Note: the PDK is modified. The flow below ran on ASAP7 with modified .lib files, in which the cells' delays, pin capacitances and power were randomly rescaled. The results are therefore not those of the original ASAP7. The other PDK files (.lef, .gds, wire RC) are unchanged.

==> src/rtl/kgp_alu_pkg.sv <==
// Shared definitions for the KGP_ALU command issuer: opcodes, command word
// field positions and issuer FSM state encodings.
package kgp_alu_pkg;

  localparam logic [3:0] OP_ADD = 4'b0000;
  localparam logic [3:0] OP_MUL = 4'b0010;
  localparam logic [3:0] OP_XOR = 4'b0110;
  localparam logic [3:0] OP_SHL = 4'b1010;
  localparam logic [3:0] OP_HAM = 4'b1111;

  localparam int CMD_OP_MSB = 31;
  localparam int CMD_OP_LSB = 28;
  localparam int CMD_A_MSB  = 15;
  localparam int CMD_A_LSB  = 8;
  localparam int CMD_B_MSB  = 7;
  localparam int CMD_B_LSB  = 0;

  typedef enum logic [1:0] {
    ST_IDLE  = 2'd0,
    ST_ISSUE = 2'd1,
    ST_WAIT  = 2'd2
  } state_t;

  // Bits [27:16] are reserved and always zero.
  function automatic logic [31:0] make_cmd(input logic [3:0] op,
                                           input logic [7:0] a,
                                           input logic [7:0] b);
    logic [31:0] cmd;
    cmd = '0;
    cmd[CMD_OP_MSB:CMD_OP_LSB] = op;
    cmd[CMD_A_MSB:CMD_A_LSB]   = a;
    cmd[CMD_B_MSB:CMD_B_LSB]   = b;
    return cmd;
  endfunction

endpackage

==> src/rtl/kgp_alu_cmd_issuer_if.sv <==
// Instruction, preload, ALU, completion and debug signals of the issuer.
// Handshake: an instruction transfers on a rising edge where in_valid && in_ready;
// the source holds in_valid and the payload stable until that edge.
interface kgp_alu_cmd_issuer_if #(parameter int ADDR_W = 3);

  logic              in_valid;
  logic              in_ready;
  logic [3:0]        in_op;
  logic [ADDR_W-1:0] in_rs;
  logic [ADDR_W-1:0] in_rt;
  logic [ADDR_W-1:0] in_rd;
  logic              ld_en;
  logic [ADDR_W-1:0] ld_addr;
  logic [7:0]        ld_data;
  logic [31:0]       alu_command;
  logic [7:0]        alu_z;
  logic              done_valid;
  logic [ADDR_W-1:0] done_rd;
  logic [7:0]        done_data;
  logic [ADDR_W-1:0] rd_addr;
  logic [7:0]        rd_data;
  kgp_alu_pkg::state_t state;

  modport master (
    output in_valid, in_op, in_rs, in_rt, in_rd, ld_en, ld_addr, ld_data, alu_z, rd_addr,
    input  in_ready, alu_command, done_valid, done_rd, done_data, rd_data, state
  );

  modport slave (
    input  in_valid, in_op, in_rs, in_rt, in_rd, ld_en, ld_addr, ld_data, alu_z, rd_addr,
    output in_ready, alu_command, done_valid, done_rd, done_data, rd_data, state
  );

endinterface

==> src/rtl/kgp_reg_bank.sv <==
// NREGS x 8-bit register bank: one synchronous write port, three
// asynchronous read ports (operand A, operand B, debug).
module kgp_reg_bank #(
  parameter int NREGS  = 8,
  parameter int ADDR_W = 3
) (
  input  logic              clk,
  input  logic              rst_n,
  input  logic              we,
  input  logic [ADDR_W-1:0] waddr,
  input  logic [7:0]        wdata,
  input  logic [ADDR_W-1:0] ra_addr,
  output logic [7:0]        ra_data,
  input  logic [ADDR_W-1:0] rb_addr,
  output logic [7:0]        rb_data,
  input  logic [ADDR_W-1:0] rc_addr,
  output logic [7:0]        rc_data
);

  logic [7:0] regs [NREGS];

  always_ff @(posedge clk or negedge rst_n) begin
    if (!rst_n) begin
      for (int i = 0; i < NREGS; i++) regs[i] <= '0;
    end else if (we) begin
      regs[waddr] <= wdata;
    end
  end

  assign ra_data = regs[ra_addr];
  assign rb_data = regs[rb_addr];
  assign rc_data = regs[rc_addr];

endmodule

==> src/rtl/kgp_alu_cmd_issuer.sv <==
// Register-to-register issuer for KGP_ALU: accepts (op, rs, rt, rd), drives the
// command word, waits SETTLE cycles for z, then writes z back to rd.
module kgp_alu_cmd_issuer
  import kgp_alu_pkg::*;
#(
  parameter int NREGS  = 8,
  parameter int ADDR_W = 3,
  parameter int SETTLE = 1
) (
  input  logic                  clk,
  input  logic                  rst_n,
  kgp_alu_cmd_issuer_if.slave   bus
);

  localparam int CNT_W = (SETTLE < 2) ? 1 : $clog2(SETTLE + 1);

  state_t            state;
  logic [CNT_W-1:0]  cnt;
  logic [3:0]        op_q;
  logic [ADDR_W-1:0] rs_q;
  logic [ADDR_W-1:0] rt_q;
  logic [ADDR_W-1:0] rd_q;
  logic [7:0]        a_data;
  logic [7:0]        b_data;
  logic              wb_en;
  logic              ld_ok;
  logic              bank_we;
  logic [ADDR_W-1:0] bank_waddr;
  logic [7:0]        bank_wdata;

  assign bus.in_ready = (state == ST_IDLE);
  assign bus.state    = state;

  // Loads and write-backs never collide: loads only in IDLE, write-back only in WAIT.
  assign wb_en      = (state == ST_WAIT) && (cnt == CNT_W'(1));
  assign ld_ok      = (state == ST_IDLE) && bus.ld_en;
  assign bank_we    = wb_en || ld_ok;
  assign bank_waddr = wb_en ? rd_q : bus.ld_addr;
  assign bank_wdata = wb_en ? bus.alu_z : bus.ld_data;

  kgp_reg_bank #(
    .NREGS  (NREGS),
    .ADDR_W (ADDR_W)
  ) u_bank (
    .clk     (clk),
    .rst_n   (rst_n),
    .we      (bank_we),
    .waddr   (bank_waddr),
    .wdata   (bank_wdata),
    .ra_addr (rs_q),
    .ra_data (a_data),
    .rb_addr (rt_q),
    .rb_data (b_data),
    .rc_addr (bus.rd_addr),
    .rc_data (bus.rd_data)
  );

  always_ff @(posedge clk or negedge rst_n) begin
    if (!rst_n) begin
      state           <= ST_IDLE;
      cnt             <= '0;
      op_q            <= '0;
      rs_q            <= '0;
      rt_q            <= '0;
      rd_q            <= '0;
      bus.alu_command <= '0;
      bus.done_valid  <= 1'b0;
      bus.done_rd     <= '0;
      bus.done_data   <= '0;
    end else begin
      bus.done_valid <= 1'b0;
      case (state)
        ST_IDLE: begin
          if (bus.in_valid) begin
            op_q  <= bus.in_op;
            rs_q  <= bus.in_rs;
            rt_q  <= bus.in_rt;
            rd_q  <= bus.in_rd;
            state <= ST_ISSUE;
          end
        end
        ST_ISSUE: begin
          // Operands come from the bank as it stands now, so a same-cycle load is seen.
          bus.alu_command <= make_cmd(op_q, a_data, b_data);
          cnt             <= CNT_W'(SETTLE);
          state           <= ST_WAIT;
        end
        ST_WAIT: begin
          if (cnt == CNT_W'(1)) begin
            bus.done_valid <= 1'b1;
            bus.done_rd    <= rd_q;
            bus.done_data  <= bus.alu_z;
            state          <= ST_IDLE;
          end else begin
            cnt <= cnt - CNT_W'(1);
          end
        end
        default: state <= ST_IDLE;
      endcase
    end
  end

endmodule

==> src/flat_wrapper.sv <==
// flat-port wrapper written by rule: the top's interface ports become plain ports
module kgp_alu_cmd_issuer_flat import kgp_alu_pkg::*;
#(
  parameter int NREGS  = 8,
  parameter int ADDR_W = 3,
  parameter int SETTLE = 1
)
  (clk, rst_n, bus_in_valid, bus_in_op, bus_in_rs, bus_in_rt, bus_in_rd, bus_ld_en, bus_ld_addr, bus_ld_data, bus_alu_z, bus_rd_addr, bus_in_ready, bus_alu_command, bus_done_valid, bus_done_rd, bus_done_data, bus_rd_data, bus_state);
  kgp_alu_cmd_issuer_if #(.ADDR_W(ADDR_W)) bus_i ();
  input  logic clk;
  input  logic rst_n;
  input wire logic [$bits(bus_i.in_valid)-1:0] bus_in_valid;
  input wire logic [$bits(bus_i.in_op)-1:0] bus_in_op;
  input wire logic [$bits(bus_i.in_rs)-1:0] bus_in_rs;
  input wire logic [$bits(bus_i.in_rt)-1:0] bus_in_rt;
  input wire logic [$bits(bus_i.in_rd)-1:0] bus_in_rd;
  input wire logic [$bits(bus_i.ld_en)-1:0] bus_ld_en;
  input wire logic [$bits(bus_i.ld_addr)-1:0] bus_ld_addr;
  input wire logic [$bits(bus_i.ld_data)-1:0] bus_ld_data;
  input wire logic [$bits(bus_i.alu_z)-1:0] bus_alu_z;
  input wire logic [$bits(bus_i.rd_addr)-1:0] bus_rd_addr;
  output wire logic [$bits(bus_i.in_ready)-1:0] bus_in_ready;
  output wire logic [$bits(bus_i.alu_command)-1:0] bus_alu_command;
  output wire logic [$bits(bus_i.done_valid)-1:0] bus_done_valid;
  output wire logic [$bits(bus_i.done_rd)-1:0] bus_done_rd;
  output wire logic [$bits(bus_i.done_data)-1:0] bus_done_data;
  output wire logic [$bits(bus_i.rd_data)-1:0] bus_rd_data;
  output wire logic [$bits(bus_i.state)-1:0] bus_state;
  assign bus_i.in_valid = bus_in_valid;
  assign bus_i.in_op = bus_in_op;
  assign bus_i.in_rs = bus_in_rs;
  assign bus_i.in_rt = bus_in_rt;
  assign bus_i.in_rd = bus_in_rd;
  assign bus_i.ld_en = bus_ld_en;
  assign bus_i.ld_addr = bus_ld_addr;
  assign bus_i.ld_data = bus_ld_data;
  assign bus_i.alu_z = bus_alu_z;
  assign bus_i.rd_addr = bus_rd_addr;
  assign bus_in_ready = bus_i.in_ready;
  assign bus_alu_command = bus_i.alu_command;
  assign bus_done_valid = bus_i.done_valid;
  assign bus_done_rd = bus_i.done_rd;
  assign bus_done_data = bus_i.done_data;
  assign bus_rd_data = bus_i.rd_data;
  assign bus_state = bus_i.state;
  kgp_alu_cmd_issuer #(.NREGS(NREGS), .ADDR_W(ADDR_W), .SETTLE(SETTLE)) u_core (.clk(clk), .rst_n(rst_n), .bus(bus_i));
endmodule
==> config.mk <==
export PLATFORM = asap7
export DESIGN_NAME = kgp_alu_cmd_issuer_flat
export DESIGN_NICKNAME = d
export VERILOG_FILES = /design/src/rtl/kgp_alu_pkg.sv /design/src/rtl/kgp_alu_cmd_issuer_if.sv /design/src/rtl/kgp_reg_bank.sv /design/src/rtl/kgp_alu_cmd_issuer.sv /design/src/flat_wrapper.sv
export SDC_FILE = /design/constraint.sdc
export NUM_CORES = 1
export LEC_CHECK = 0
export ABC_AREA = 1
export BC_NLDM_LIB_FILES = /design/modified/asap7sc7p5t_AO_RVT_FF_nldm_211120.lib /design/modified/asap7sc7p5t_INVBUF_RVT_FF_nldm_220122.lib /design/modified/asap7sc7p5t_OA_RVT_FF_nldm_211120.lib /design/modified/asap7sc7p5t_SIMPLE_RVT_FF_nldm_211120.lib /design/modified/asap7sc7p5t_SEQ_RVT_FF_nldm_220123.lib
export BUFFER_PORTS_ARGS = -buffer_cell BUFx2_ASAP7_75t_R
export CAP_MARGIN = 5
export CELL_PAD_IN_SITES_DETAIL_PLACEMENT = 1
export CELL_PAD_IN_SITES_GLOBAL_PLACEMENT = 1
export CORE_UTILIZATION = 50
export CORNER = BC
export DETAILED_ROUTE_END_ITERATION = 8
export MAX_ROUTING_LAYER = M5
export PLACE_DENSITY = 0.89
export SYNTH_ARGS = -nofsm -noshare
export SYNTH_HDL_FRONTEND = slang
export SYNTH_HIERARCHICAL = 1
export SYNTH_MINIMUM_KEEP_SIZE = 0
export SYNTH_SLANG_ARGS = --single-unit
==> constraint.sdc <==
# times in ps, capacitances in fF
create_clock -name clk -period 740 [get_ports clk]
set_input_delay 222 -clock clk [delete_from_list [all_inputs] [get_ports clk]]
set_output_delay 222 -clock clk [all_outputs]
set_load 1 [all_outputs]
==> asap7_excerpts/config.mk <==
# From asap7/config.mk (excerpt)
# The design's config.mk overrides what is set with ?=.
export DONT_USE_CELLS          = *x1p*_ASAP7* *xp*_ASAP7*
export DONT_USE_CELLS          += SDF* ICG*
export IO_PLACER_H             ?= M4
export IO_PLACER_V             ?= M5
export PLACE_DENSITY ?= 0.60
export MIN_ROUTING_LAYER       ?= M2
export MIN_CLK_ROUTING_LAYER   ?= M4
export MAX_ROUTING_LAYER       ?= M7
==> asap7_excerpts/tech.lef <==
# From asap7/lef/asap7_tech_1x_201209.lef (excerpt)
LAYER M1
  TYPE ROUTING ;
  DIRECTION VERTICAL ;
  PITCH 0.036 ;
  WIDTH 0.018 ;
END M1
LAYER M2
  TYPE ROUTING ;
  DIRECTION HORIZONTAL ;
  WIDTH 0.018 ;
  PITCH 0.045 0.036 ;
END M2
LAYER M3
  TYPE ROUTING ;
  DIRECTION VERTICAL ;
  PITCH 0.036 ;
  WIDTH 0.018 ;
END M3
LAYER M4
  TYPE ROUTING ;
  DIRECTION HORIZONTAL ;
  PITCH 0.048 ;
  WIDTH 0.024 ;
END M4
LAYER M5
  TYPE ROUTING ;
  DIRECTION VERTICAL ;
  PITCH 0.048 ;
  WIDTH 0.024 ;
END M5
LAYER M6
  TYPE ROUTING ;
  DIRECTION HORIZONTAL ;
  PITCH 0.064 ;
  WIDTH 0.032 ;
END M6
LAYER M7
  TYPE ROUTING ;
  DIRECTION VERTICAL ;
  PITCH 0.064 ;
  WIDTH 0.032 ;
  TYPE ROUTING ;
  DIRECTION VERTICAL ;
END M7
# From asap7/lef/asap7sc7p5t_28_R_1x_220121a.lef (excerpt)
SITE asap7sc7p5t
  CLASS CORE ;
  SIZE 0.054 BY 0.270 ;
END asap7sc7p5t
==> asap7_excerpts/setRC.tcl <==
# From asap7/setRC.tcl (excerpt)
# Resistance in kohm and capacitance in fF, per um of wire. Final timing uses extracted values instead.
set_layer_rc -layer M2 -resistance 4.62311E-02 -capacitance 1.84542E-01
set_layer_rc -layer M3 -resistance 3.63251E-02 -capacitance 1.53955E-01
set_layer_rc -layer M4 -resistance 2.03083E-02 -capacitance 1.89434E-01
set_layer_rc -layer M5 -resistance 1.93005E-02 -capacitance 1.71593E-01
set_layer_rc -layer M6 -resistance 1.18619E-02 -capacitance 1.76146E-01
set_layer_rc -layer M7 -resistance 1.25311E-02 -capacitance 1.47030E-01
set_wire_rc -signal -resistance 3.23151E-02 -capacitance 1.73323E-01
set_wire_rc -clock -resistance 5.13971E-02 -capacitance 1.44549E-01
==> asap7_excerpts/modified/cells.lib <==
/* Modified .lib (not the original ASAP7 values) */
/* An excerpt, not the whole library; the values are the modified ones that the flow read. It holds,
   for a selection of cell families, the type with the most instances after synthesis of the first
   run. It also covers part of the worst setup path after layout of the first run. Some of that
   path's arcs have their delay table, with only the index points near the path's slews and loads.
   The other tables are samples, cut to their first index points. Units and nominal conditions, the
   same in each file, are given once. Other cells, attributes and tables are omitted. */
/* /design/modified/asap7sc7p5t_AO_RVT_FF_nldm_211120.lib (modified) */
library (asap7sc7p5t_AO_RVT_FF_nldm_211120) {
  delay_model : table_lookup;
  capacitive_load_unit (1,ff);
  leakage_power_unit : "1pW";
  time_unit : "1ps";
  voltage_unit : "1V";
  nom_voltage : 0.77;
  lu_table_template (delay_template_7x7_x1) {
    variable_1 : input_net_transition;
    variable_2 : total_output_net_capacitance;
  }
  cell (AO21x1_ASAP7_75t_R) {
    area : 0.08748;
    leakage_power () {
      value : 66.4322;
    }
    pin (Y) {
      direction : output;
      function : "(A1 * A2) + (B)";
      timing () {
        related_pin : "A1";
        timing_sense : positive_unate;
        timing_type : combinational;
        cell_rise (delay_template_7x7_x1) {
          index_1 ("5, 10");
          index_2 ("0.72, 1.44, 2.88");
          values ( \
            "14.8897, 17.6365, 22.5565", \
            "15.9499, 18.7012, 23.6146" \
          );
        }
      }
    }
    pin (A1) {
      direction : input;
      capacitance : 0.75021;
      rise_capacitance : 0.75021;
      fall_capacitance : 0.740032;
    }
    pin (A2) {
      direction : input;
      capacitance : 0.767349;
      rise_capacitance : 0.767349;
      fall_capacitance : 0.767141;
    }
    pin (B) {
      direction : input;
      capacitance : 0.7677;
      rise_capacitance : 0.75845;
      fall_capacitance : 0.7677;
    }
  }
}
/* /design/modified/asap7sc7p5t_INVBUF_RVT_FF_nldm_220122.lib (modified) */
library (asap7sc7p5t_INVBUF_RVT_FF_nldm_211120) {
  lu_table_template (delay_template_7x7_x1) {
    variable_1 : input_net_transition;
    variable_2 : total_output_net_capacitance;
  }
  cell (BUFx2_ASAP7_75t_R) {
    area : 0.0729;
    leakage_power () {
      value : 58.2757;
    }
    pin (Y) {
      direction : output;
      function : "A";
      timing () {
        related_pin : "A";
        timing_sense : positive_unate;
        timing_type : combinational;
        cell_rise (delay_template_7x7_x1) {
          index_1 ("5, 10, 20");
          index_2 ("1.44, 2.88, 5.76");
          values ( \
            "12.1913, 14.3885, 18.2846", \
            "13.6562, 15.8478, 19.7462", \
            "16.2523, 18.4302, 22.3187" \
          );
        }
      }
    }
    pin (A) {
      direction : input;
      capacitance : 0.594353;
      rise_capacitance : 0.594353;
      fall_capacitance : 0.594007;
    }
  }
  cell (BUFx3_ASAP7_75t_R) {
    area : 0.08748;
    pin (Y) {
      direction : output;
      function : "A";
      timing () {
        related_pin : "A";
        timing_sense : positive_unate;
        timing_type : combinational;
        cell_rise (delay_template_7x7_x1) {
          index_1 ("10, 20");
          index_2 ("46.08, 92.16");
          values ( \
            "50.963, 89.6342", \
            "53.5335, 92.2001" \
          );
        }
      }
    }
    pin (A) {
      direction : input;
      capacitance : 0.714318;
      rise_capacitance : 0.714167;
      fall_capacitance : 0.714318;
    }
  }
  cell (INVx1_ASAP7_75t_R) {
    area : 0.04374;
    leakage_power () {
      value : 35.8778;
    }
    pin (Y) {
      direction : output;
      function : "!A";
      timing () {
        related_pin : "A";
        timing_sense : negative_unate;
        timing_type : combinational;
        cell_rise (delay_template_7x7_x1) {
          index_1 ("5, 10");
          index_2 ("0.72, 1.44, 2.88");
          values ( \
            "7.87653, 10.8715, 16.7361", \
            "10.118, 13.4218, 19.2599" \
          );
        }
      }
    }
    pin (A) {
      direction : input;
      capacitance : 0.895668;
      rise_capacitance : 0.895618;
      fall_capacitance : 0.895668;
    }
  }
}
/* /design/modified/asap7sc7p5t_OA_RVT_FF_nldm_211120.lib (modified) */
library (asap7sc7p5t_OA_RVT_FF_nldm_211120) {
  lu_table_template (delay_template_7x7_x1) {
    variable_1 : input_net_transition;
    variable_2 : total_output_net_capacitance;
  }
  power_lut_template (power_template_7x7_x1) {
    variable_1 : input_transition_time;
    variable_2 : total_output_net_capacitance;
  }
  cell (OAI21x1_ASAP7_75t_R) {
    area : 0.11664;
    leakage_power () {
      value : 101.648;
    }
    pin (Y) {
      direction : output;
      function : "(!A1 * !A2) + (!B)";
      timing () {
        related_pin : "A1";
        timing_sense : negative_unate;
        timing_type : combinational;
        cell_rise (delay_template_7x7_x1) {
          index_1 ("20, 40");
          index_2 ("1.44, 2.88");
          values ( \
            "12.9963, 16.7005", \
            "16.8258, 21.5801" \
          );
        }
      }
      internal_power () {
        related_pin : "B";
        when : "(!A1 * A2)";
        rise_power (power_template_7x7_x1) {
          index_1 ("5, 10");
          index_2 ("0.72, 1.44, 2.88");
          values ( \
            "0.65008, 0.66265, 0.680133", \
            "0.63502, 0.642605, 0.658632" \
          );
        }
      }
    }
    pin (A1) {
      direction : input;
      capacitance : 1.59858;
      rise_capacitance : 1.59858;
      fall_capacitance : 1.58015;
    }
    pin (A2) {
      direction : input;
      capacitance : 1.39181;
      rise_capacitance : 1.39012;
      fall_capacitance : 1.39181;
    }
    pin (B) {
      direction : input;
      capacitance : 1.77877;
      rise_capacitance : 1.77797;
      fall_capacitance : 1.77877;
    }
  }
}
/* /design/modified/asap7sc7p5t_SIMPLE_RVT_FF_nldm_211120.lib (modified) */
library (asap7sc7p5t_SIMPLE_RVT_FF_nldm_250407) {
  lu_table_template (delay_template_7x7) {
    variable_1 : input_net_transition;
    variable_2 : total_output_net_capacitance;
  }
  power_lut_template (power_template_7x7) {
    variable_1 : input_transition_time;
    variable_2 : total_output_net_capacitance;
  }
  cell (NAND2x1_ASAP7_75t_R) {
    area : 0.08748;
    cell_leakage_power : 70.1019;
    leakage_power () {
      value : 70.1019;
    }
    pin (Y) {
      direction : output;
      function : "(!A) + (!B)";
      timing () {
        related_pin : "A";
        timing_sense : negative_unate;
        timing_type : combinational;
        cell_rise (delay_template_7x7) {
          index_1 ("5, 10");
          index_2 ("0.72, 1.44, 2.88");
          values ( \
            "11.3998, 14.3431, 20.0645", \
            "13.8092, 16.7701, 22.5304" \
          );
        }
      }
    }
    pin (A) {
      direction : input;
      capacitance : 0.992662;
      rise_capacitance : 0.992662;
      fall_capacitance : 0.961685;
    }
    pin (B) {
      direction : input;
      capacitance : 0.994106;
      rise_capacitance : 0.992625;
      fall_capacitance : 0.994106;
    }
  }
  cell (NOR2x1_ASAP7_75t_R) {
    area : 0.08748;
    cell_leakage_power : 37.157;
    leakage_power () {
      value : 37.157;
    }
    pin (Y) {
      direction : output;
      function : "(!A * !B)";
      timing () {
        related_pin : "A";
        timing_sense : negative_unate;
        timing_type : combinational;
        cell_rise (delay_template_7x7) {
          index_1 ("5, 10, 20, 40");
          index_2 ("0.72, 1.44");
          values ( \
            "7.13901, 9.12662", \
            "8.42133, 10.4724", \
            "10.0734, 12.5188", \
            "12.2935, 15.3025" \
          );
        }
        cell_fall (delay_template_7x7) {
          index_1 ("80, 160, 320");
          index_2 ("1.44, 2.88");
          values ( \
            "22.8008, 29.6372", \
            "29.9807, 38.8455", \
            "40.0003, 51.5685" \
          );
        }
      }
      timing () {
        related_pin : "B";
        timing_sense : negative_unate;
        timing_type : combinational;
        cell_fall (delay_template_7x7) {
          index_1 ("10, 20, 40");
          index_2 ("0.72, 1.44");
          values ( \
            "7.37749, 9.43521", \
            "9.1627, 11.8836", \
            "11.5608, 15.0976" \
          );
        }
      }
      internal_power () {
        related_pin : "B";
        rise_power (power_template_7x7) {
          index_1 ("5, 10, 20");
          index_2 ("0.72, 1.44");
          values ( \
            "0.885821, 0.906292", \
            "0.863061, 0.880037", \
            "0.859039, 0.867652" \
          );
        }
      }
    }
    pin (A) {
      direction : input;
      capacitance : 1.29643;
      rise_capacitance : 1.25277;
      fall_capacitance : 1.29643;
    }
    pin (B) {
      direction : input;
      capacitance : 1.31399;
      rise_capacitance : 1.31399;
      fall_capacitance : 1.31165;
    }
  }
  cell (OR2x2_ASAP7_75t_R) {
    area : 0.08748;
    cell_leakage_power : 107.867;
    leakage_power () {
      value : 107.867;
    }
    pin (Y) {
      direction : output;
      function : "(A) + (B)";
      timing () {
        related_pin : "A";
        timing_sense : positive_unate;
        timing_type : combinational;
        cell_rise (delay_template_7x7) {
          index_1 ("5, 10");
          index_2 ("1.44, 2.88");
          values ( \
            "18.2831, 21.2979", \
            "20.2808, 23.2878" \
          );
        }
      }
    }
    pin (A) {
      direction : input;
      capacitance : 0.67746;
      rise_capacitance : 0.662583;
      fall_capacitance : 0.67746;
    }
    pin (B) {
      direction : input;
      capacitance : 0.67501;
      rise_capacitance : 0.67501;
      fall_capacitance : 0.674336;
    }
  }
  cell (TIEHIx1_ASAP7_75t_R) {
    area : 0.04374;
    cell_leakage_power : 1.06376;
    leakage_power () {
      value : 1.06376;
    }
    pin (H) {
      direction : output;
      function : "1";
    }
  }
}
/* /design/modified/asap7sc7p5t_SEQ_RVT_FF_nldm_220123.lib (modified) */
library (asap7sc7p5t_SEQ_RVT_FF_nldm_220123) {
  lu_table_template (delay_template_7x7) {
    variable_1 : input_net_transition;
    variable_2 : total_output_net_capacitance;
  }
  power_lut_template (passive_power_template_7x1) {
    variable_1 : input_transition_time;
  }
  cell (DFFASRHQNx1_ASAP7_75t_R) {
    area : 0.37908;
    leakage_power () {
      value : 127.75;
    }
    pin (QN) {
      direction : output;
      function : "IQN";
      timing () {
        related_pin : "CLK";
        timing_sense : non_unate;
        timing_type : rising_edge;
        cell_rise (delay_template_7x7) {
          index_1 ("5, 10");
          index_2 ("0.72, 1.44");
          values ( \
            "45.441, 49.7852", \
            "47.3046, 51.6612" \
          );
        }
      }
    }
    pin (CLK) {
      direction : input;
      capacitance : 0.447805;
      rise_capacitance : 0.447805;
      fall_capacitance : 0.447633;
      internal_power () {
        when : "(!D * !RESETN * !SETN * !QN)";
        rise_power (passive_power_template_7x1) {
          index_1 ("5, 10, 20");
          values ( \
            "0.605445, 0.596685, 0.588199" \
          );
        }
      }
    }
    pin (D) {
      direction : input;
      capacitance : 0.554852;
      rise_capacitance : 0.554852;
      fall_capacitance : 0.552255;
    }
    pin (RESETN) {
      direction : input;
      capacitance : 0.714589;
      rise_capacitance : 0.714589;
      fall_capacitance : 0.71227;
    }
    pin (SETN) {
      direction : input;
      capacitance : 1.03637;
      rise_capacitance : 1.03428;
      fall_capacitance : 1.03637;
    }
    ff (IQN,IQNN) {
      clear : "!SETN";
      clocked_on : "CLK";
      next_state : "!D";
      preset : "!RESETN";
    }
  }
}
(results with the modified .lib)
-- Cells and area after synthesis of the first run, for the excerpt's cell types
- cells by type (cell type ; number ; total area (um2)):
    OAI21x1 ; 247 ; 28.810
    NOR2x1 ; 228 ; 19.945
    INVx1 ; 122 ; 5.336
    DFFASRHQNx1 ; 112 ; 42.457
    AO21x1 ; 73 ; 6.386
    BUFx2 ; 63 ; 4.593
    NAND2x1 ; 41 ; 3.587
    BUFx3 ; 8 ; 0.700
    OR2x2 ; 2 ; 0.175
    TIEHIx1 ; 2 ; 0.087
    other types (9) ; 58 ; 6.386
    all cells ; 956 ; 118.462

-- Slew, load and delay along the final worst setup path of the first run
Extracted parasitics: loads include the wires, and delays are computed at the effective capacitance, not at the whole load.
- kind: input-to-output
- input arrival: 222.0 ps
- arc by arc (cell type ; timing arc ; transitions ; input wire delay (ps) ; slew at the input (ps) ; output load (fF) ; cell delay (ps)):
    BUFx2 ; A to Y ; rise to rise ; 0.1 ; 0.2 ; 2.75 ; 12.7
    BUFx3 ; A to Y ; rise to rise ; 0.2 ; 10.9 ; 59.48 ; 52.3
    NOR2x1 ; A to Y ; rise to fall ; 21.1 ; 141.9 ; 1.94 ; 31.2
    OAI21x1 ; A1 to Y ; fall to rise ; 0.3 ; 37.5 ; 1.64 ; 16.9
    NOR2x1 ; B to Y ; rise to fall ; 0.2 ; 20.4 ; 1.34 ; 11.5
    NOR2x1 ; A to Y ; fall to rise ; 0.1 ; 13.3 ; 0.98 ; 9.7
    BUFx2 ; A to Y ; rise to rise ; 0.1 ; 11.5 ; 1.13 ; 13.5
- data arrival time: 392.1 ps
- data required time: 518.0 ps
- path slack: 125.9 ps

(results with the modified .lib)
==> qor.txt, run 1 <==
FINAL LAYOUT
--------------------------------------------------------------------------------------------
Area of all placed cells without fillers                                            129 um^2
Area growth from synthesis to layout                                                   9.13%
Multi-input logic area                                                             63.0 um^2
Count of inserted antenna diode cells                                                      0
Count of nets after finishing                                                           1139
Number of fill cells in the layout                                                      1791
Storage element area                                                               42.5 um^2
Ratio of cells with drive above 1 in the final layout                                  14.5%

TIMING
--------------------------------------------------------------------------------------------
Final hold viol count                                                                      0
Final setup fails                                                                          0
F_max                                                                               1630 MHz
Post-route minimum period                                                             614 ps
Final worst slack                                                                     126 ps
RSZ-0062 raised after global routing                                                      no
Pins Over Slew Limit                                                                       0
Pin slew with the least headroom to its limit                                         238 ps
Final worst clock skew                                                               5.61 ps
Final-layout setup total negative slack                                                 0 ps
Period utilization                                                                     83.0%
Relative slew slack                                                                    25.7%

ROUTING
--------------------------------------------------------------------------------------------
DRT Wirelength                                                                       2.67 mm
Number of nets with antenna violations after detailed routing                              0
Total number of vias                                                                    8410
DR WL/cell                                                                           2.19 um
WL M2                                                                                 996 um
Vias per inst                                                                           6.91
Number of iterations in the first detailed-routing pass                                    4
Number of design rule violations left after detail routing                                 0
Number of DRC violations after detailed-routing iteration 0                              205
M4 WL post-DR                                                                         256 um
WL M3                                                                                1.35 mm

FLOORPLAN
--------------------------------------------------------------------------------------------
IO Pins                                                                                   94
Effective utilization at floorplan                                                     51.1%
Die Width                                                                            17.4 um
Area of the placeable core                                                          232 um^2
Die outline height                                                                   17.4 um
Die footprint                                                                       302 um^2
Total number of placement rows                                                            56

PLACED DESIGN
--------------------------------------------------------------------------------------------
Gp weighted congestion                                                                 0.597
Detailed-placement wirelength estimate                                               2.00 mm
Number of input and output port buffers inserted                                          81
Cell Area, Placed                                                                   127 um^2
Placement-stage worst setup slack                                                     135 ps

SYNTH
--------------------------------------------------------------------------------------------
Post-synthesis adder-cell area fraction                                                   0%
Dominant cell type by area after synthesis                                      DFFASRHQNx1_ASAP7_75t_R
Basic-gate share of the synthesized area counting and, or, nand and nor cells          22.4%
Area contributors post-synth                                                    DFFASRHQNx1_ASAP7_75t_R, OAI21x1_ASAP7_75t_R, NOR2x1_ASAP7_75t_R
Sequential element share of the synthesized area                                       35.8%
Flops & latches, synth                                                                   112
Yosys cell types                                                                          19
Synthesis Warnings                                                                        34
Per-instance average area after synthesis                                         0.124 um^2
Combined area of all synthesized cells                                              118 um^2
Combinational family with the most area after synthesis                         compound AO/OA/AOI/OAI gates
Synth top area share                                                                   35.8%
XOR/XNOR Fraction of Synth Area                                                           0%
Compound-cell area share of the yosys netlist                                          30.7%
Synthesized instance count                                                               956

RUN STATUS
--------------------------------------------------------------------------------------------
Run status                                                                         completed

CLOCKING
--------------------------------------------------------------------------------------------
Later-pin clock latency in the skew report                                             50 ps
CTS H-tree lvls                                                                            3
Gates resized, CTS repair                                                                  0
Root buffer cell                                                                BUFx4_ASAP7_75t_R
Hold buffer count at cts                                                                   0
Clock slew seen by the registers of the worst setup and hold paths                     21 ps
CTS tree                                                                               built
Clock sink total                                                                         112
Max Root-Sink Buffers                                                                      2
Post-CTS setup buffer count                                                                0
CTS Buf Count                                                                              9

SETUP PATH
--------------------------------------------------------------------------------------------
Maximum fanout count along the critical path                                              48
Data required time at the worst endpoint                                              518 ps
Largest stage delay, worst path                                                        52 ps
Cell with the biggest individual delay on the critical path                     BUFx3_ASAP7_75t_R
Crit path cell chain                                                            BUFx2, BUFx3, NOR2x1, OAI21x1, NOR2x1, NOR2x1, BUFx2
Type of element capturing the critical path                                      output port
Crit Path Category                                                                    in2out
Type of origin of the critical path                                               input port
Worst path most repeated cell                                                   NOR2x1_ASAP7_75t_R
Arrival time worst endpoint                                                           392 ps

GRT
--------------------------------------------------------------------------------------------
GRT Overall Usage                                                                      14.2%
Vias in the first global route                                                          7942
Pin count of the biggest net entering global routing                                      76
Gr ovfl total                                                                              0
Global-route wire length before repair                                               4.19 mm

POWER AND IR DROP
--------------------------------------------------------------------------------------------
Static power due to leakage                                                        0.0483 uW
Peak supply drop                                                                     3950 uV
Power density normalized to cell area                                           14200 nW/um^2

RUN
--------------------------------------------------------------------------------------------
Max_cap viols                                                                              0

WORST HOLD PATH
--------------------------------------------------------------------------------------------
Classification of the worst-slack hold path                                          reg2reg

-- where the power goes --
| part | internal [uW] | total (uW) | switching [uW] | leakage, uW |
|---|---|---|---|---|
| combinational | 397 | 922 | 525 | 0.0384 |
| sequential | 663 | 757 | 94.5 | 0.00864 |
| clock | 78.2 | 158 | 80.2 | 0.00121 |
-- stage by stage --
stage	cells	util (%)	hold slack, ps	power, uW
after floorplan	1077	-	45.9	1540
after detailed placement	1201	54.9	47.6	1690
final	1217	55.8	47.5	1840
after CTS	1217	55.8	47.9	1830
after global placement	1201	54.9	47.2	1670
after global routing	1217	55.8	49.2	1880
-- logic make-up (layout without fill, tap and decap cells) --
| kind of cell | Yosys count | in the layout |
|---|---|---|
| flip-flops | 112 | 112 |
| AND/OR/NAND/NOR | 291 | 291 |
| AO/OA/AOI/OAI | 332 | 332 |
| buffers and inverters | 218 | 246 |
| other | 3 | 124 |
-- registers in the layout, summed over array words and instances, names as in the netlist --
register and count:
u_core/bus.state 2, u_core/bus.done_data 8, u_core/u_bank/regs 64, u_core/bus.alu_command 20
u_core/bus.done_valid 1, u_core/rd_q 3, u_core/cnt 1, u_core/rt_q 3
u_core/op_q 4, u_core/rs_q 3, u_core/bus.done_rd 3
-- metal layers --
metal,up-vias,part of all wire (%),track usage [%]
M1,3147,-,-
M2,4684,37,26.4
M3,509,51,22.5
M4,70,9.6,1.84
M5,0,2.5,2.55
M6,0,0,-
M7,-,0,-
-- layout by cell type, fill, tap and decap left out --
| master | n |
|---|---|
| OAI21x1_ASAP7_75t_R | 247 |
| NOR2x1_ASAP7_75t_R | 228 |
| INVx1_ASAP7_75t_R | 119 |
| DFFASRHQNx1_ASAP7_75t_R | 112 |
| TIEHIx1_ASAP7_75t_R | 112 |
| BUFx2_ASAP7_75t_R | 81 |
| AO21x1_ASAP7_75t_R | 73 |
| NAND2x1_ASAP7_75t_R | 41 |
| INVx2_ASAP7_75t_R | 17 |
| NAND2x2_ASAP7_75t_R | 13 |
| OA21x2_ASAP7_75t_R | 12 |
| TIELOx1_ASAP7_75t_R | 12 |
| BUFx4_ASAP7_75t_R | 9 |
| BUFx3_ASAP7_75t_R | 9 |
| NOR2x2_ASAP7_75t_R | 6 |
| INVx3_ASAP7_75t_R | 5 |
| INVx5_ASAP7_75t_R | 3 |
| OR2x2_ASAP7_75t_R | 2 |
| INVx4_ASAP7_75t_R | 1 |
| BUFx6f_ASAP7_75t_R | 1 |
| BUFx24_ASAP7_75t_R | 1 |
| OR3x1_ASAP7_75t_R | 1 |
-- final timing paths --
check | startpoint | to | slack, ps | depth (start not counted)
max | bus_rd_addr[0] | bus_rd_data[1] | 126 | 7
min | u_core/bus.alu_command[4]$_DFFE_PN0P_ | u_core/bus.alu_command[4]$_DFFE_PN0P_ | 47 | 1
max reg2reg | u_core/cnt$_DFFE_PN0P_ | u_core/u_bank/regs[9]$_DFFE_PN0P_ | 224 | 8
min reg2reg | u_core/bus.alu_command[4]$_DFFE_PN0P_ | u_core/bus.alu_command[4]$_DFFE_PN0P_ | 47 | 1
max in group asynchronous | rst_n | u_core/bus.alu_command[11]$_DFFE_PN0P_ | 414 | 2
min in group asynchronous | rst_n | u_core/bus.done_data[0]$_DFFE_PN0P_ | 196 | 1
-- area by class of cell --
cell class	instances	area share, %
multi-input cells	623	48.7
flip-flops and latches	112	32.8
repair buffers	90	5.18
inverters	140	5.04
tie cells	124	4.20
well taps	112	2.53
clock buffers	11	1.16
clock inverters	5	0.338
-- critical path: cells and delay by family --
family / cells / cell delay (ps)
buffers and inverters: 3 / 79
and+or+nand+nor: 3 / 52
AOI/OAI and AO/OA: 1 / 17
-- Yosys cell counts (all sizes together) --
cell	number
NAND2	54
TIELO	1
OR3	1
OAI21	247
OR2	2
DFFASRHQN	112
INV	140
BUF	78
TIEHI	2
AO21	73
NOR2	234
OA21	12
(Power assumes the default switching activity.)
==> run 2, diff against run 1 <==
Settings changed: CORE_UTILIZATION 50 to 48, PLACE_DENSITY 0.89 to 0.86.
Clock period 740 ps to 610 ps, I/O delays scaled along.
(results with the modified .lib)
==> qor.txt, run 2 (synthesized netlist as in run 1, its figures left out) <==
RUN STATUS
-------------------------------------------------------------------------------------
Run status                                                               finished with violations
Violated checks                                                          max-slew violations

ROUTING
-------------------------------------------------------------------------------------
WL M2                                                                         1.02 mm   +2.6%
Vias per inst                                                                    6.82   -1.2%
Number of nets with antenna violations after detailed routing                       0   unchanged
M4 WL post-DR                                                                  243 um   -5.1%
DRT Wirelength                                                                2.67 mm   about the same
Total number of vias                                                             8346   -0.76%
WL M3                                                                         1.34 mm   -1.2%
Number of design rule violations left after detail routing                          0   unchanged
Number of iterations in the first detailed-routing pass                             3   -1
Number of DRC violations after detailed-routing iteration 0                       136   -34%
DR WL/cell                                                                    2.19 um   -0.42%

WORST HOLD PATH
-------------------------------------------------------------------------------------
Min-Delay Startpoint                                                     u_core/bus.alu_command[0]$_DFFE_PN0P_
Classification of the worst-slack hold path                                   reg2reg

PLACED DESIGN
-------------------------------------------------------------------------------------
Number of input and output port buffers inserted                                   81   unchanged
Detailed-placement wirelength estimate                                        1.96 mm   -2.3%
Cell Area, Placed                                                            128 um^2   +0.41%
Gp weighted congestion                                                          0.592   -0.79%

TIMING
-------------------------------------------------------------------------------------
F_max                                                                        1780 MHz
Post-route minimum period                                                      562 ps
Pin slew with the least headroom to its limit                                  368 ps   +130 ps
Final hold viol count                                                               0   unchanged
RSZ-0062 raised after global routing                                               no
Period utilization                                                              92.1%
Final setup fails                                                                   0   unchanged
Relative slew slack                                                            -15.1%   -41 points
Final-layout setup total negative slack                                          0 ps   unchanged
Pins Over Slew Limit                                                               63   +63
Final worst clock skew                                                        4.82 ps   -0.795 ps

FINAL LAYOUT
-------------------------------------------------------------------------------------
Count of nets after finishing                                                    1143   +0.35%
Count of inserted antenna diode cells                                               0   unchanged
Area growth from synthesis to layout                                            9.51%
Final core utilization                                                          53.8%   -1.9 points
Ratio of cells with drive above 1 in the final layout                           14.9%   +0.40 points
Top library cells by usage in the layout, fill and taps aside            OAI21x1_ASAP7_75t_R, NOR2x1_ASAP7_75t_R, INVx1_ASAP7_75t_R
Number of flip-flops under the largest register name                               64   unchanged
Most frequent standard cell in the layout excluding fill and tap cells   OAI21x1_ASAP7_75t_R
Area of all placed cells without fillers                                     130 um^2   +0.35%
Biggest regs                                                             u_core/u_bank/regs (64), u_core/bus.alu_command (20), u_core/bus.done_data (8)
Biggest register                                                         u_core/u_bank/regs

SETUP PATH
-------------------------------------------------------------------------------------
Maximum fanout count along the critical path                                       16   -67%
Crit Path Category                                                             in2out
Largest stage delay, worst path                                                 80 ps   +28 ps
Data required time at the worst endpoint                                       427 ps   -91 ps
Arrival time worst endpoint                                                    379 ps   -13 ps
Type of origin of the critical path                                        input port
Type of element capturing the critical path                               output port
Crit path launch                                                         bus_rd_addr[0]
Crit path cell chain                                                     BUFx2, INVx2, OAI21x1, OAI21x1, NOR2x1, NOR2x1, BUFx2
Startpoint of the worst register-to-register path                        u_core/cnt$_DFFE_PN0P_
Cell with the biggest individual delay on the critical path              INVx2_ASAP7_75t_R

FLOORPLAN
-------------------------------------------------------------------------------------
Die outline height                                                            17.7 um   +1.8%
Area of the placeable core                                                   241 um^2   +3.9%
IO Pins                                                                            94   unchanged
Total number of placement rows                                                     57   +1.8%
Die footprint                                                                314 um^2   +3.7%
Die Width                                                                     17.7 um   +1.8%
Effective utilization at floorplan                                              49.2%   -1.9 points

POWER AND IR DROP
-------------------------------------------------------------------------------------
Pwr Total                                                                     2210 uW   +21%
Switching power                                                                838 uW   +20%
Switching share of power                                                        37.8%   -0.24 points
Peak supply drop                                                              4080 uV   +3.3%
Relative contribution of the clock network to total power                        8.4%   -0.2 points
Static power due to leakage                                                 0.0485 uW   +0.49%
Combinational share of power                                                    50.2%   about the same
Relative contribution of sequential cells to total power                        41.4%   +0.2 points
Power density normalized to cell area                                    17100 nW/um^2   +20%
Int Pwr                                                                       1380 uW   +21%

CLOCKING
-------------------------------------------------------------------------------------
Clock slew seen by the registers of the worst setup and hold paths              22 ps   about the same
CTS tree                                                                        built
Post-CTS setup buffer count                                                         0   unchanged
Max Root-Sink Buffers                                                               2   unchanged
CTS H-tree lvls                                                                     3   unchanged
Later-pin clock latency in the skew report                                      49 ps   about the same
Clock sink total                                                                  112   unchanged
CTS Buf Count                                                                       9   unchanged
Hold buffer count at cts                                                            0   unchanged
Root buffer cell                                                         BUFx4_ASAP7_75t_R
Gates resized, CTS repair                                                           0   unchanged

GRT
-------------------------------------------------------------------------------------
Gr ovfl total                                                                       0   unchanged
Global-route wire length before repair                                        4.16 mm   -0.69%
Vias in the first global route                                                   7786   -2.0%
Pin count of the biggest net entering global routing                              113   +49%
GRT Overall Usage                                                               13.5%   -0.74 points

RUN
-------------------------------------------------------------------------------------
Max_cap viols                                                                       0   unchanged

[run 2: worst paths after layout]
| check | slack (ps) | endpoint | cells after the start |
|---|---|---|---|
| worst max-delay path | 48 | bus_rd_data[1] | 7 |
| worst min-delay path | 47 | u_core/bus.alu_command[0]$_DFFE_PN0P_ | 1 |
| worst max register to register | 167 | u_core/u_bank/regs[61]$_DFFE_PN0P_ | 8 |
| worst min register to register | 47 | u_core/bus.alu_command[0]$_DFFE_PN0P_ | 1 |
| max in group asynchronous | 362 | u_core/bus.alu_command[14]$_DFFE_PN0P_ | 2 |
| min in group asynchronous | 126 | u_core/bus.done_data[1]$_DFFE_PN0P_ | 2 |
[run 2: layout make-up]
type                            count  area (um^2)
Timing Repair Buffer               94         7.16
Tap cell                          114         3.32
Clock buffer                       12         1.50
Tie cell                          124         5.42
Inverter                          140         6.52
Multi-Input combinational cell    623         63.0
Clock inverter                      4        0.365
Sequential cell                   112         42.5
Fill cell                        1829          111
[run 2: layer usage]
layer | share of wire (%) | track usage [%] | up-vias
M3 | 50 | 21.3 | 470
M1 | - | - | 3155
M2 | 38 | 24.8 | 4649
M7 | 0 | - | -
M4 | 9.1 | 1.81 | 72
M6 | 0 | - | 0
M5 | 2.7 | 2.56 | 0
[run 2: power by group through the flow]
stage	registers (uW)	clock network [uW]	logic, uW
final	916	186	1110
after global routing	923	194	1160
after CTS	916	186	1110
after detailed placement	933	0	1110
after global placement	930	0	1100
after floorplan	916	0	951
[run 2: worst max-delay path: cells and delay by family]
| kind | cells | cell delay, ps |
|---|---|---|
| compound gates | 2 | 34 |
| buf+inv | 3 | 129 |
| simple gates | 2 | 24 |
[run 2: metrics by stage]
step / instances / setup WS (ps) / hold slack, ps
final: 1223 / 48.0 / 47.3
after global routing: 1223 / 44.3 / 48.6
after CTS: 1223 / 52.4 / 47.8
after detailed placement: 1207 / 52.8 / 47.6
after global placement: 1207 / 53.5 / 47.2
after floorplan: 1077 / 125 / 45.9
